`config.mk`:
```
export PLATFORM = ihp-sg13g2
export DESIGN_NAME = mem_ctrl
export DESIGN_NICKNAME = d
export VERILOG_FILES = /design/src/rtl/mem_ctrl.sv
export SDC_FILE = /design/constraint.sdc
export NUM_CORES = 1
export LEC_CHECK = 0
export BUFFER_PORTS_ARGS = -buffer_cell sg13g2_buf_2
export CAP_MARGIN = 10
export CORE_MARGIN = 20
export CORE_UTILIZATION = 45
export DETAILED_ROUTE_END_ITERATION = 10
export PLACE_DENSITY = 0.74
export SYNTH_ARGS = -nofsm -noshare
export SYNTH_HDL_FRONTEND = slang
export SYNTH_SLANG_ARGS = --single-unit
```
`constraint.sdc`:
```
create_clock -name clk -period 2.5 [get_ports clk]
set_clock_uncertainty 0.1 [all_clocks]
set_input_delay 0.25 -clock clk [delete_from_list [all_inputs] [get_ports clk]]
set_output_delay 0.25 -clock clk [all_outputs]
set_load 0.03 [all_outputs]
```
`src/rtl/mem_ctrl.sv`:
```
// mem_ctrl: byte-serial RAM arbiter serving LSB loads/stores and 4-byte instruction fetches.
// Define MEMCTRL_IO_GUARD_EN to throttle stores into the IO region on io_buffer_full.
module mem_ctrl #(
  parameter logic [31:0] IO_BASE = 32'h0003_0000
) (
  input  logic        clk,
  input  logic        rst,
  input  logic        rdy,
  input  logic [7:0]  mem_din,
  output logic [7:0]  mem_dout,
  output logic [31:0] mem_a,
  output logic        mem_wr,
  input  logic        io_buffer_full,
  input  logic        if_req_flag,
  input  logic [31:0] if_req_addr,
  output logic        if_done_flag,
  output logic [31:0] if_done_inst,
  input  logic        jump_wrong_stall,
  input  logic        lsb_req_flag,
  input  logic [1:0]  lsb_req_width,
  input  logic        lsb_req_type,
  input  logic        lsb_req_sext,
  input  logic [31:0] lsb_req_addr,
  input  logic [31:0] lsb_req_data,
  input  logic [31:0] lsb_req_rob_id,
  output logic        lsb_done_flag,
  output logic        ld_cdb_flag,
  output logic [31:0] ld_cdb_rob_id,
  output logic [31:0] ld_cdb_val
);

  typedef enum logic [2:0] {StIdle, StIfRd, StLsRd, StLsWr, StDone} state_e;

  state_e      state_q, state_d;
  logic [2:0]  cnt_q, cnt_d;
  logic [2:0]  len_q, len_d;
  logic [31:0] addr_q, addr_d;
  logic [31:0] data_q, data_d;
  logic [1:0]  width_q, width_d;
  logic        sext_q, sext_d;
  logic [31:0] rob_q, rob_d;
  logic [31:0] buf_q, buf_d;
  logic [31:0] mem_a_q, mem_a_d;
  logic [7:0]  mem_dout_q, mem_dout_d;
  logic        mem_wr_q, mem_wr_d;
  logic        if_done_q, if_done_d;
  logic [31:0] if_inst_q, if_inst_d;
  logic        lsb_done_q, lsb_done_d;
  logic        cdb_flag_q, cdb_flag_d;
  logic [31:0] cdb_rob_q, cdb_rob_d;
  logic [31:0] cdb_val_q, cdb_val_d;

`ifdef MEMCTRL_IO_GUARD_EN
  logic        io_q, io_d;
`else
  logic        unused_io;
  assign unused_io = ^{io_buffer_full, IO_BASE};
`endif

  logic [1:0]  rd_idx, wr_idx;
  logic [31:0] asm_word, ld_ext, next_addr;

  always_comb begin
    state_d    = state_q;
    cnt_d      = cnt_q;
    len_d      = len_q;
    addr_d     = addr_q;
    data_d     = data_q;
    width_d    = width_q;
    sext_d     = sext_q;
    rob_d      = rob_q;
    buf_d      = buf_q;
    mem_a_d    = mem_a_q;
    mem_dout_d = mem_dout_q;
    mem_wr_d   = mem_wr_q;
    if_inst_d  = if_inst_q;
    cdb_rob_d  = cdb_rob_q;
    cdb_val_d  = cdb_val_q;
    if_done_d  = 1'b0;
    lsb_done_d = 1'b0;
    cdb_flag_d = 1'b0;
`ifdef MEMCTRL_IO_GUARD_EN
    io_d       = io_q;
`endif

    // mem_din carries the byte addressed one cycle earlier, i.e. byte cnt-1
    rd_idx    = cnt_q[1:0] - 2'd1;
    wr_idx    = cnt_q[1:0] + 2'd1;
    next_addr = addr_q + {29'd0, cnt_q} + 32'd1;
    asm_word  = buf_q;
    asm_word[{rd_idx, 3'b000} +: 8] = mem_din;

    case (width_q)
      2'b00:   ld_ext = sext_q ? {{24{asm_word[7]}}, asm_word[7:0]} : {24'd0, asm_word[7:0]};
      2'b01:   ld_ext = sext_q ? {{16{asm_word[15]}}, asm_word[15:0]} : {16'd0, asm_word[15:0]};
      default: ld_ext = asm_word;
    endcase

    case (state_q)
      StIdle: begin
        if (lsb_req_flag) begin
          addr_d   = lsb_req_addr;
          data_d   = lsb_req_data;
          width_d  = lsb_req_width;
          sext_d   = lsb_req_sext;
          rob_d    = lsb_req_rob_id;
          cnt_d    = 3'd0;
          buf_d    = 32'd0;
          mem_a_d  = lsb_req_addr;
          mem_wr_d = 1'b0;
          case (lsb_req_width)
            2'b00:   len_d = 3'd1;
            2'b01:   len_d = 3'd2;
            default: len_d = 3'd4;
          endcase
          if (lsb_req_type) begin
            state_d    = StLsWr;
            mem_dout_d = lsb_req_data[7:0];
            mem_wr_d   = 1'b1;
`ifdef MEMCTRL_IO_GUARD_EN
            io_d = (lsb_req_addr >= IO_BASE);
            if (io_d) mem_wr_d = 1'b0;
`endif
          end else begin
            state_d = StLsRd;
          end
        end else if (if_req_flag && !jump_wrong_stall) begin
          addr_d   = if_req_addr;
          width_d  = 2'b11;
          cnt_d    = 3'd0;
          len_d    = 3'd4;
          buf_d    = 32'd0;
          mem_a_d  = if_req_addr;
          mem_wr_d = 1'b0;
          state_d  = StIfRd;
        end
      end

      StIfRd, StLsRd: begin
        if (state_q == StIfRd && jump_wrong_stall) begin
          state_d = StIdle;
        end else begin
          if (cnt_q != 3'd0) buf_d = asm_word;
          if (cnt_q == len_q) begin
            state_d = StDone;
            if (state_q == StIfRd) begin
              if_done_d = 1'b1;
              if_inst_d = asm_word;
            end else begin
              lsb_done_d = 1'b1;
              cdb_flag_d = !jump_wrong_stall;
              cdb_rob_d  = rob_q;
              cdb_val_d  = ld_ext;
            end
          end else begin
            cnt_d = cnt_q + 3'd1;
            if (cnt_q + 3'd1 < len_q) mem_a_d = next_addr;
          end
        end
      end

      StLsWr: begin
`ifdef MEMCTRL_IO_GUARD_EN
        // IO stores: wait for buffer space before each byte, one idle cycle after it
        if (io_q) begin
          if (mem_wr_q) begin
            mem_wr_d = 1'b0;
            cnt_d    = cnt_q + 3'd1;
          end else if (cnt_q == len_q) begin
            state_d    = StDone;
            lsb_done_d = 1'b1;
          end else if (!io_buffer_full) begin
            mem_wr_d   = 1'b1;
            mem_a_d    = addr_q + {29'd0, cnt_q};
            mem_dout_d = data_q[{cnt_q[1:0], 3'b000} +: 8];
          end
        end else
`endif
        begin
          if (cnt_q + 3'd1 < len_q) begin
            cnt_d      = cnt_q + 3'd1;
            mem_a_d    = next_addr;
            mem_dout_d = data_q[{wr_idx, 3'b000} +: 8];
          end else begin
            mem_wr_d   = 1'b0;
            state_d    = StDone;
            lsb_done_d = 1'b1;
          end
        end
      end

      StDone:  state_d = StIdle;
      default: state_d = StIdle;
    endcase
  end

  always_ff @(posedge clk or negedge rst) begin
    if (!rst) begin
      state_q    <= StIdle;
      cnt_q      <= 3'd0;
      len_q      <= 3'd0;
      addr_q     <= 32'd0;
      data_q     <= 32'd0;
      width_q    <= 2'b00;
      sext_q     <= 1'b0;
      rob_q      <= 32'd0;
      buf_q      <= 32'd0;
      mem_a_q    <= 32'd0;
      mem_dout_q <= 8'd0;
      mem_wr_q   <= 1'b0;
      if_done_q  <= 1'b0;
      if_inst_q  <= 32'd0;
      lsb_done_q <= 1'b0;
      cdb_flag_q <= 1'b0;
      cdb_rob_q  <= 32'd0;
      cdb_val_q  <= 32'd0;
`ifdef MEMCTRL_IO_GUARD_EN
      io_q       <= 1'b0;
`endif
    end else if (rdy) begin
      state_q    <= state_d;
      cnt_q      <= cnt_d;
      len_q      <= len_d;
      addr_q     <= addr_d;
      data_q     <= data_d;
      width_q    <= width_d;
      sext_q     <= sext_d;
      rob_q      <= rob_d;
      buf_q      <= buf_d;
      mem_a_q    <= mem_a_d;
      mem_dout_q <= mem_dout_d;
      mem_wr_q   <= mem_wr_d;
      if_done_q  <= if_done_d;
      if_inst_q  <= if_inst_d;
      lsb_done_q <= lsb_done_d;
      cdb_flag_q <= cdb_flag_d;
      cdb_rob_q  <= cdb_rob_d;
      cdb_val_q  <= cdb_val_d;
`ifdef MEMCTRL_IO_GUARD_EN
      io_q       <= io_d;
`endif
    end
  end

  assign mem_a         = mem_a_q;
  assign mem_dout      = mem_dout_q;
  assign mem_wr        = mem_wr_q;
  assign if_done_flag  = if_done_q;
  assign if_done_inst  = if_inst_q;
  assign lsb_done_flag = lsb_done_q;
  assign ld_cdb_flag   = cdb_flag_q;
  assign ld_cdb_rob_id = cdb_rob_q;
  assign ld_cdb_val    = cdb_val_q;

endmodule

```
==> impl_summary.txt, run 1 <==
----------------------------------------------------
[Pwr]
  Seq pwr share ... 51.6%
  Internal Pwr Total ... 0.0130 W
  Power per unit of standard cell area ... 606 nW/um^2
  Switching pwr ... 0.00469 W
  Fraction of power consumed by combinational cells ... 26.4%
  Leakage component of the power ... 1670 nW
  Worst VDD drop ... 7470 uV
  Switching fraction of total power ... 26.5%
  Clk pwr share ... 22.0%

[Clock network]
  Number of gates resized after CTS ... 0
  Clock-pin transition on the worst setup and hold timing paths ... 30 ps
  Hold bufs inserted after CTS ... 0
  Clock latency on the worst-skew pair ... 310 ps
  CTS root buffer ... buf_8
  Setup bufs post-CTS ... 0
  Total CTS buffers ... 44
  Clock tree from TritonCTS ... done
  H-tree levels ... 3
  Number of sinks handled by clock tree synthesis ... 279
  Maximum number of buffers from clock root to sink ... 3

[Min path]
  Tightest Hold Check Type ... in -> reg

[STA]
  Transition time at the pin with the least slew margin ... 445 ps
  Max-fanout violation count ... 0
  Worst slew slack as a fraction of its limit ... 82.2%
  Final worst setup slack ... 455 ps
  Highest Clock Rate ... 489 MHz
  Final slew viol count ... 0
  RSZ-0062 raised after global routing ... false
  Post-route minimum period ... 2050 ps
  Part of the cycle the worst path needs ... 81.8%
  Count of endpoints failing setup in the final report ... 0
  Post-Route Setup TNS ... 0 ps
  Final-report hold violation count ... 0

[Routing]
  DRC ... 0
  Vias post-DR ... 10100
  Detailed-routed wire length on Metal4 ... 1090 um
  Via density ... 6.29
  Total routed wire length on the Metal2 layer ... 26900 um
  Avg WL per Cell ... 32.8 um
  Wire length after detailed routing ... 52600 um
  Starting DRT DRC Count ... 505
  Amount of wire on Metal3 after detailed routing ... 24700 um
  1st-pass router iterations ... 4
  Number of nets still failing antenna checks after routing ... 0

[Die]
  Die boundary width ... 272 um
  Area enclosed by the die boundary ... 74000 um^2
  Count of boundary I/O pins ... 287
  Tapcell count ... 0
  Die span in y ... 272 um
  Initial core utilization ... 46.1%
  Std cell rows ... 60
  Area of the placeable core ... 52600 um^2

[Setup path]
  Kind of start point of the critical path ... flip-flop
  Critical register-to-register path startpoint ... cnt_q[1]$_DFFE_PN0P_
  Worst setup path endpoint ... mem_a[25]$_DFFE_PN0P_
  Data required time at the worst endpoint ... 2570 ps
  Cells on worst reg2reg path ... 8
  Slack of the worst reg-to-reg path ... 450 ps
  Arr. time, crit path ... 2120 ps
  Largest driver fanout on the critical path ... 8
  Kind of capture point of the worst setup path ... flip-flop
  Critical path class ... reg -> reg
  Crit path launch ... cnt_q[1]$_DFFE_PN0P_
  Reg-to-reg critical path endpoint ... mem_a[25]$_DFFE_PN0P_

[Layout]
  Fraction of layout instances using a drive strength above 1 ... 21.7%
  Post-Layout Cell Count ... 1607
  Layout fillers ... 2753
  Total area of sequential cells ... 13700 um^2
  Area used by multi-input combinational logic ... 9300 um^2
  Net count of the finished layout ... 1750
  Antenna diode count ... 0
  Area added between synthesis and finish ... 20.6%

[Place]
  # port buffers ... 285
  Cell count after placement ... 1544
  DP Wirelength ... 41500 um
  Worst slack after detailed placement ... 443 ps
  Final Wtd Congestion ... 0.551

[Logic synthesis]
  Synthesized instance count ... 1199
  Number of synthesized register bits ... 279
  Mapped Area ... 24200 um^2
  Mean cell area of the mapped netlist ... 20.2 um^2
  Leading post-synthesis cells by cell area ... dfrbpq_1 56%, mux2_1 15%, a21oi_1 4.1%
  Top-count cell post-synth ... dfrbpq_1
  Unique masters post-synth ... 35
  Leading cell types by count after synthesis ... 279 x dfrbpq_1, 203 x mux2_1, 110 x a21oi_1, 98 x o21ai_1, 79 x nor2_1
  Area leader, netlist ... dfrbpq_1
  Fraction of post-synthesis cell area in the top cell type by area ... 56.4%
  Sequential element share of the synthesized area ... 56.4%
  Total of warnings raised by yosys ... 1
  Nets in the synthesized netlist ... 1346
  Top FF cell, synth ... dfrbpq_1

[GRT]
  Antenna violations before repair ... 0
  Global-route wire length before repair ... 78800 um
  Largest net degree at the start of global routing ... 9
  All-layer global routing usage ... 9.10%
  Remaining global-route overflow ... 0
  Via count of the first global-routing pass ... 10800

[Outcome]
  Run status ... completed

[Flow run]
  Count of maximum capacitance violations ... 0

----------------------------------------------------
-- flip-flops by register name (all words and copies together), names as in the netlist, 2 cells and up --
name and flops:
buf_q 32, ld_cdb_rob_id 32, width_q 2, rob_q 32, ld_cdb_val 32, state_q 3
addr_q 32, mem_a 32, len_q 2, data_q 32, mem_dout 8, if_done_inst 32
cnt_q 3
-- kinds of logic (layout without fill, tap and decap cells) --
| logic type | count (synthesis) | after routing | synth area share (%) |
|---|---|---|---|
| and+or+nand+nor | 296 | 296 | 10.8 |
| DFF | 279 | 279 | 56.4 |
| AOI/OAI and AO/OA | 242 | 242 | 9.59 |
| muxes | 211 | 211 | 16.5 |
| buffers and inverters | 146 | 554 | 5.22 |
| xor gates and xnor gates | 25 | 25 | 1.50 |
-- metal layers --
metal	share of wire, %	global-route usage, %
Metal5	0	0
Metal3	47	15.4
Metal4	2.1	0.193
Metal2	51	21.4
-- final cells by class --
class	instances	share of cell area, %
Clock buffer	49	6.93
Inverter	52	0.968
Timing Repair Buffer	452	13.5
Sequential cell	279	46.8
Multi-Input combinational cell	774	31.8
Clock inverter	1	0.0186
-- critical path: stages (launching register included) --
cell and delay [ps]:
dfrbpq_1 270, xor2_1 130, nor4_2 310, a21oi_2 120
o21ai_1 360, buf_1 260, buf_1 210, a21oi_1 100
o21ai_1 50
-- worst min path at each step --
| stage | start | to | slack [ps] | cells past startpoint |
|---|---|---|---|---|
| 2_1_floorplan | addr_q[0]$_DFFE_PN0P_ | addr_q[0]$_DFFE_PN0P_ | 170 | 2 |
| 6_report | lsb_req_data[13] | data_q[13]$_DFFE_PN0P_ | 40 | 2 |
| 3_3_place_gp | if_done_inst[3]$_DFFE_PN0P_ | if_done_inst[3]$_DFFE_PN0P_ | 170 | 2 |
| 4_1_cts | lsb_req_rob_id[17] | rob_q[17]$_DFFE_PN0P_ | 6 | 2 |
| 3_5_place_dp | mem_a[15]$_DFFE_PN0P_ | mem_a[15]$_DFFE_PN0P_ | 180 | 2 |
| 5_1_grt | lsb_req_rob_id[28] | rob_q[28]$_DFFE_PN0P_ | -0.3 | 2 |
-- placed cells by master, fill, tap and decap left out, types with 3 or more instances in the layout --
cell type | netlist | routed
and4_1 | 8 | 8
nor3_1 | 13 | 13
nor2_1 | 79 | 79
a221oi_1 | 6 | 6
buf_16 | 2 | 40
nand2b_1 | 11 | 11
nand4_1 | 14 | 14
a21oi_1 | 110 | 110
a21o_1 | 23 | 23
xor2_1 | 10 | 10
buf_1 | 45 | 145
buf_2 | 33 | 291
mux2_1 | 203 | 203
dlygate4sd3_1 | 0 | 13
buf_8 | 7 | 9
a22oi_1 | 4 | 4
dfrbpq_1 | 279 | 279
and3_1 | 10 | 10
nor4_1 | 9 | 9
nand3_1 | 52 | 52
nand2_1 | 47 | 47
buf_4 | 7 | 3
nor2b_1 | 19 | 19
or2_1 | 8 | 8
mux4_1 | 8 | 8
xnor2_1 | 15 | 15
inv_1 | 52 | 53
o21ai_1 | 98 | 98
and2_1 | 16 | 16
-- through the flow --
stage / area (um^2) / utilization, % / power [W] / hold slack (ps)
6_report: 29200 / 55.6 / 0.0177 / 37.1
5_1_grt: 29200 / 55.6 / 0.0185 / -0.278
4_1_cts: 29000 / 55.2 / 0.0178 / 6.28
3_5_place_dp: 27000 / 51.3 / 0.0138 / 182
3_3_place_gp: 27000 / 51.3 / 0.0137 / 173
2_1_floorplan: 24200 / - / 0.0123 / 171
-- power groups by stage --
stage / sequential, W / clock, W / combinational, W
3_3_place_gp: 0.00914 / 0 / 0.00457
6_report: 0.00914 / 0.00390 / 0.00467
3_5_place_dp: 0.00920 / 0 / 0.00465
4_1_cts: 0.00916 / 0.00394 / 0.00468
2_1_floorplan: 0.00964 / 0 / 0.00270
5_1_grt: 0.00929 / 0.00410 / 0.00509
(Power assumes the default switching activity.)
==> inputs of run 2 (changes only) <==
Settings changed: PLACE_DENSITY 0.74 to 0.77.
Clock period 2.5 ns to 1.7 ns, I/O delays scaled along.
==> run 2 against run 1 <==
Against the previous run: register-to-register slack worse by 370 ps; core utilization up 3.1 points; via count up 5.6%; die area unchanged; critical endpoint is now mem_a[27]$_DFFE_PN0P_; largest cell class unchanged.
==> impl_summary.txt, run 2 (synthesis results as in run 1) <==
----------------------------------------------------
[Flow run]
  Count of maximum capacitance violations ... 0

[STA]
  Highest Clock Rate ... 618 MHz
  Part of the cycle the worst path needs ... 95.2%
  Max-fanout violation count ... 0
  Hold Slack ... 12.2 ps
  Post-route minimum period ... 1620 ps
  Post-Route Setup TNS ... 0 ps
  Worst slew slack as a fraction of its limit ... 86.1%
  Final slew viol count ... 0
  Final-report hold violation count ... 0
  Transition time at the pin with the least slew margin ... 349 ps
  Count of endpoints failing setup in the final report ... 0

[Layout]
  Fraction of layout instances using a drive strength above 1 ... 23.4%
  Antenna diode count ... 0
  Net count of the finished layout ... 1849
  Most common cell after layout, fill and taps aside ... buf_2
  Layout fillers ... 2542
  Commonest cells after routing, fill and taps aside ... 314 x buf_2, 275 x dfrbpq_1, 203 x mux2_1
  Area added between synthesis and finish ... 27.3%
  Cell area after layout ... 30900 um^2

[Setup path]
  Kind of capture point of the worst setup path ... flip-flop
  Data required time at the worst endpoint ... 1780 ps
  Slowest stage delay, CP ... 250 ps
  Largest driver fanout on the critical path ... 8
  Library cell contributing the largest single delay on the critical path ... and4_1
  Critical path class ... reg -> reg
  Kind of start point of the critical path ... flip-flop
  Cells along the critical path ... and4_1 -> nand4_1 -> nor4_2 -> buf_4 -> buf_1 -> nand3_1 -> xor2_1 -> o21ai_1
  Arr. time, crit path ... 1700 ps

[Routing]
  DRC ... 0
  Wire length after detailed routing ... 56500 um
  Starting DRT DRC Count ... 624
  Vias post-DR ... 10700
  Avg WL per Cell ... 33.1 um
  Via density ... 6.26
  Number of nets still failing antenna checks after routing ... 0
  1st-pass router iterations ... 4

[Die]
  Initial core utilization ... 46.1%
  Die span in y ... 272 um
  Die boundary width ... 272 um
  Tapcell count ... 0
  Count of boundary I/O pins ... 287
  Std cell rows ... 60
  Area enclosed by the die boundary ... 74000 um^2
  Area of the placeable core ... 52600 um^2

[GRT]
  Via count of the first global-routing pass ... 11100
  Remaining global-route overflow ... 0
  All-layer global routing usage ... 9.72%
  Antenna violations before repair ... 0
  Global-route wire length before repair ... 83900 um
  Largest net degree at the start of global routing ... 9

[Clock network]
  Clock tree from TritonCTS ... done
  Total CTS buffers ... 44
  H-tree levels ... 3
  Number of sinks handled by clock tree synthesis ... 279
  Clock-pin transition on the worst setup and hold timing paths ... 30 ps
  Clock latency on the worst-skew pair ... 300 ps
  CTS root buffer ... buf_8
  Maximum number of buffers from clock root to sink ... 3

[Place]
  Final Wtd Congestion ... 0.549
  Placement Cell Area ... 27500 um^2
  DP Wirelength ... 42700 um
  # port buffers ... 285

[Pwr]
  Worst VDD drop ... 8950 uV
  Power per unit of standard cell area ... 860 nW/um^2
  Leakage component of the power ... 1630 nW

[Outcome]
  Run status ... completed

[Min path]
  Tightest Hold Check Type ... in -> reg

----------------------------------------------------
-- run 2: cell types whose count changed in the layout (fill, tap and decap cells not counted), moves of 2 or more --
cell / change
dlygate4sd3_1: +63
buf_2: +23
buf_8: +13
buf_1: -6
buf_4: +6
dfrbpq_1: -4
dfrbpq_2: +4
nor2b_1: -2
nor2b_2: +2
-- run 2: routing by layer --
layer   GRT usage, %  wire length, um  vias up
Metal2          25.1            31000     4992
Metal4        0.0993             1180        2
Metal1             -                -     5450
Metal3          14.8            24200      232
Metal5             0               28        -
-- run 2: final timing paths --
path                                              from                          end  slack, ps  cells after the start
max in group asynchronous                          rst       data_q[11]$_DFFE_PN0P_        870                      4
max                             addr_q[12]$_DFFE_PN0P_        mem_a[27]$_DFFE_PN0P_         80                      8
max reg2reg                     addr_q[12]$_DFFE_PN0P_        mem_a[27]$_DFFE_PN0P_         80                      8
min in group asynchronous                          rst       addr_q[26]$_DFFE_PN0P_         40                      1
min                                         mem_din[1]         buf_q[1]$_DFFE_PN0P_         10                      3
min reg2reg                if_done_inst[6]$_DFFE_PN0P_  if_done_inst[6]$_DFFE_PN0P_        180                      2
-- run 2: final cells by class --
type,count,area (um^2),share of cell area (%)
Clock buffer,49,2030,6.57
Clock inverter,1,5.44,0.0176
Multi-Input combinational cell,774,9330,30.2
Inverter,52,283,0.917
Sequential cell,279,13700,44.3
Timing Repair Buffer,551,5540,17.9
-- run 2: report_power, final --
part	total, W	switching, W	internal [W]
sequential	0.0134	0.00103	0.0124
clock	0.00574	0.00195	0.00379
combinational	0.00736	0.00413	0.00322
-- run 2: critical path, delay by kind of cell, from the launching register on --
| kind | cells | cell delay, ps |
|---|---|---|
| and+or+nand+nor | 4 | 720 |
| AOI/OAI and AO/OA | 1 | 80 |
| xor gates and xnor gates | 1 | 110 |
| buffers and inverters | 2 | 270 |
| DFF | 1 | 210 |
-- run 2: stage by stage --
stage	power, W	cells	utilization, %	setup WS (ps)
CTS	0.0265	1704	58.5	14.8
finish	0.0265	1706	58.7	81.6
detailed placement	0.0206	1578	52.3	-5.34
global route	0.0276	1706	58.7	-21.2
global placement	0.0203	1577	52.3	64.0
floorplan	0.0181	1199	-	172
-- run 2: timing repair --
item,CTS,global route
resized for setup,1,18
setup endpoints to repair,4,109
setup buffers,0,2
pin swaps,0,4
endpoints found under the hold margin,78,0
hold buffers,76,0
gates cloned,0,0
==> inputs of run 3 (changes only) <==
Settings changed: RECOVER_POWER set to 100.
==> run 3 against run 2 <==
Against the previous run: setup slack improved by 5.1 ps; cell count is the same; sequential share of layout area up 0.56 points; global-route usage did not move; maximum frequency increased by 0.32%; power fell by 1.1%; combinational power fell by 3.9%; sequential power about the same; critical path type unchanged; largest power group unchanged.
==> impl_summary.txt, run 3 (synthesis results as in run 1) <==
----------------------------------------------------
[Outcome]
  Run status ... completed

[Place]
  Placement Cell Area ... 27500 um^2
  DP Wirelength ... 42700 um
  Final Wtd Congestion ... 0.549
  Cell count after placement ... 1578
  # port buffers ... 285

[Setup path]
  Library cell contributing the largest single delay on the critical path ... and4_1
  Data required time at the worst endpoint ... 1780 ps
  Kind of capture point of the worst setup path ... flip-flop
  Slowest stage delay, CP ... 250 ps
  Largest driver fanout on the critical path ... 8
  Kind of start point of the critical path ... flip-flop
  Arr. time, crit path ... 1690 ps
  Cells along the critical path ... and4_1 -> nand4_1 -> nor4_2 -> buf_4 -> buf_1 -> nand3_1 -> xor2_1 -> o21ai_1
  Count of buffer and inverter cells on the critical path ... 2
  Kind of cell adding the most delay to the critical path ... simple AND/OR/NAND/NOR gates
  Critical path class ... reg -> reg

[GRT]
  Antenna violations before repair ... 0
  Global-route wire length before repair ... 83900 um
  Remaining global-route overflow ... 0
  Via count of the first global-routing pass ... 11100
  All-layer global routing usage ... 9.72%
  Largest net degree at the start of global routing ... 9

[Routing]
  Vias post-DR ... 10700
  Detailed-routed wire length on Metal4 ... 1390 um
  Avg WL per Cell ... 33.0 um
  Wire length after detailed routing ... 56300 um
  Total routed wire length on the Metal2 layer ... 30600 um
  1st-pass router iterations ... 4
  Starting DRT DRC Count ... 483
  Number of nets still failing antenna checks after routing ... 0
  DRC ... 0
  Amount of wire on Metal3 after detailed routing ... 24200 um
  Via density ... 6.28

[Die]
  Std cell rows ... 60
  Area of the placeable core ... 52600 um^2
  Die span in y ... 272 um
  Area enclosed by the die boundary ... 74000 um^2
  Tapcell count ... 0
  Die boundary width ... 272 um
  Count of boundary I/O pins ... 287
  Initial core utilization ... 46.1%

[Layout]
  Utilization of the core after routing ... 57.9%
  Cell area after layout ... 30500 um^2
  Layout fillers ... 2637
  Antenna diode count ... 0
  Area used by multi-input combinational logic ... 9320 um^2
  Most common cell after layout, fill and taps aside ... buf_1
  Fraction of layout instances using a drive strength above 1 ... 13.8%
  Total area of sequential cells ... 13700 um^2
  Commonest cells after routing, fill and taps aside ... 302 x buf_1, 275 x dfrbpq_1, 203 x mux2_1
  Net count of the finished layout ... 1849
  Area added between synthesis and finish ... 25.7%
  Post-Layout Cell Count ... 1706

[STA]
  Final slew viol count ... 0
  Worst slew slack as a fraction of its limit ... 86.2%
  Highest Clock Rate ... 620 MHz
  Count of endpoints failing setup in the final report ... 0
  Max-fanout violation count ... 0
  Final-report hold violation count ... 0
  Post-route minimum period ... 1610 ps
  Hold Slack ... 21.7 ps
  Transition time at the pin with the least slew margin ... 346 ps
  Part of the cycle the worst path needs ... 94.9%

[Clock network]
  Clock tree from TritonCTS ... done
  Number of sinks handled by clock tree synthesis ... 279
  CTS root buffer ... buf_8
  Total CTS buffers ... 44
  Clock-pin transition on the worst setup and hold timing paths ... 30 ps
  Maximum number of buffers from clock root to sink ... 3
  H-tree levels ... 3
  Clock latency on the worst-skew pair ... 300 ps

[Pwr]
  Clk pwr share ... 21.9%
  Total Power Consumption ... 0.0262 W
  Internal Pwr Total ... 0.0192 W
  Worst VDD drop ... 15500 uV
  Seq pwr share ... 51.2%
  Switching pwr ... 0.00707 W
  Leakage component of the power ... 1620 nW
  Power per unit of standard cell area ... 862 nW/um^2
  Fraction of power consumed by combinational cells ... 27.0%
  Switching fraction of total power ... 26.9%

[Flow run]
  Count of maximum capacitance violations ... 0

[Min path]
  Tightest Hold Check Type ... in -> reg

----------------------------------------------------
-- run 3: cell types whose count changed in the layout (fill, tap and decap cells not counted) --
| cell | change |
|---|---|
| a21oi_1 | +1 |
| buf_1 | +163 |
| buf_4 | -2 |
| a21oi_2 | -1 |
| buf_2 | -156 |
| buf_8 | -5 |
-- run 3: power by group through the flow --
stage	clock, W	sequential [W]	combinational (W)
floorplan	0	0.0142	0.00397
global placement	0	0.0134	0.00690
detailed placement	0	0.0135	0.00709
CTS	0.00577	0.0134	0.00726
global route	0.00600	0.0136	0.00765
finish	0.00574	0.0134	0.00707
-- run 3: worst paths after layout --
check	from	end	slack (ps)	cells after the start
min in group asynchronous	rst	addr_q[26]$_DFFE_PN0P_	120	1
max in group asynchronous	rst	ld_cdb_rob_id[2]$_DFFE_PN0P_	560	4
max reg2reg	addr_q[12]$_DFFE_PN0P_	mem_a[27]$_DFFE_PN0P_	90	8
min reg2reg	if_done_inst[6]$_DFFE_PN0P_	if_done_inst[6]$_DFFE_PN0P_	180	2
max	addr_q[12]$_DFFE_PN0P_	mem_a[27]$_DFFE_PN0P_	90	8
min	mem_din[1]	buf_q[1]$_DFFE_PN0P_	20	3
-- run 3: cell type report --
| type | count | share of cell area, % |
|---|---|---|
| Clock buffer | 49 | 6.65 |
| Inverter | 52 | 0.929 |
| Clock inverter | 1 | 0.0179 |
| Timing Repair Buffer | 551 | 16.9 |
| Multi-Input combinational cell | 774 | 30.6 |
| Sequential cell | 279 | 44.9 |
-- run 3: worst reg2reg max path: stages, from the launching register on --
cell and delay, ps:
dfrbpq_1 210, and4_1 250, nand4_1 230, nor4_2 140
buf_4 160, buf_1 110, nand3_1 100, xor2_1 110
o21ai_1 80
-- run 3: layer usage --
metal / part of all wire [%] / GRT usage [%]
Metal3: 43 / 14.8
Metal5: 0.011 / 0
Metal2: 54 / 25.1
Metal4: 2.5 / 0.0993
-- run 3: stage by stage --
step                TNS, ps  setup slack, ps
finish                    0             86.7
global route          -21.2            -21.2
CTS                       0             14.8
detailed placement    -5.34            -5.34
global placement          0             64.0
floorplan                 0              172
-- run 3: timing repair --
action | in CTS | in global routing
gates resized for setup | 1 | 18
pin swaps | 0 | 4
endpoints found under the hold margin | 78 | 0
hold buffers | 76 | 0
setup endpoints to repair | 4 | 109
setup buffers | 0 | 2
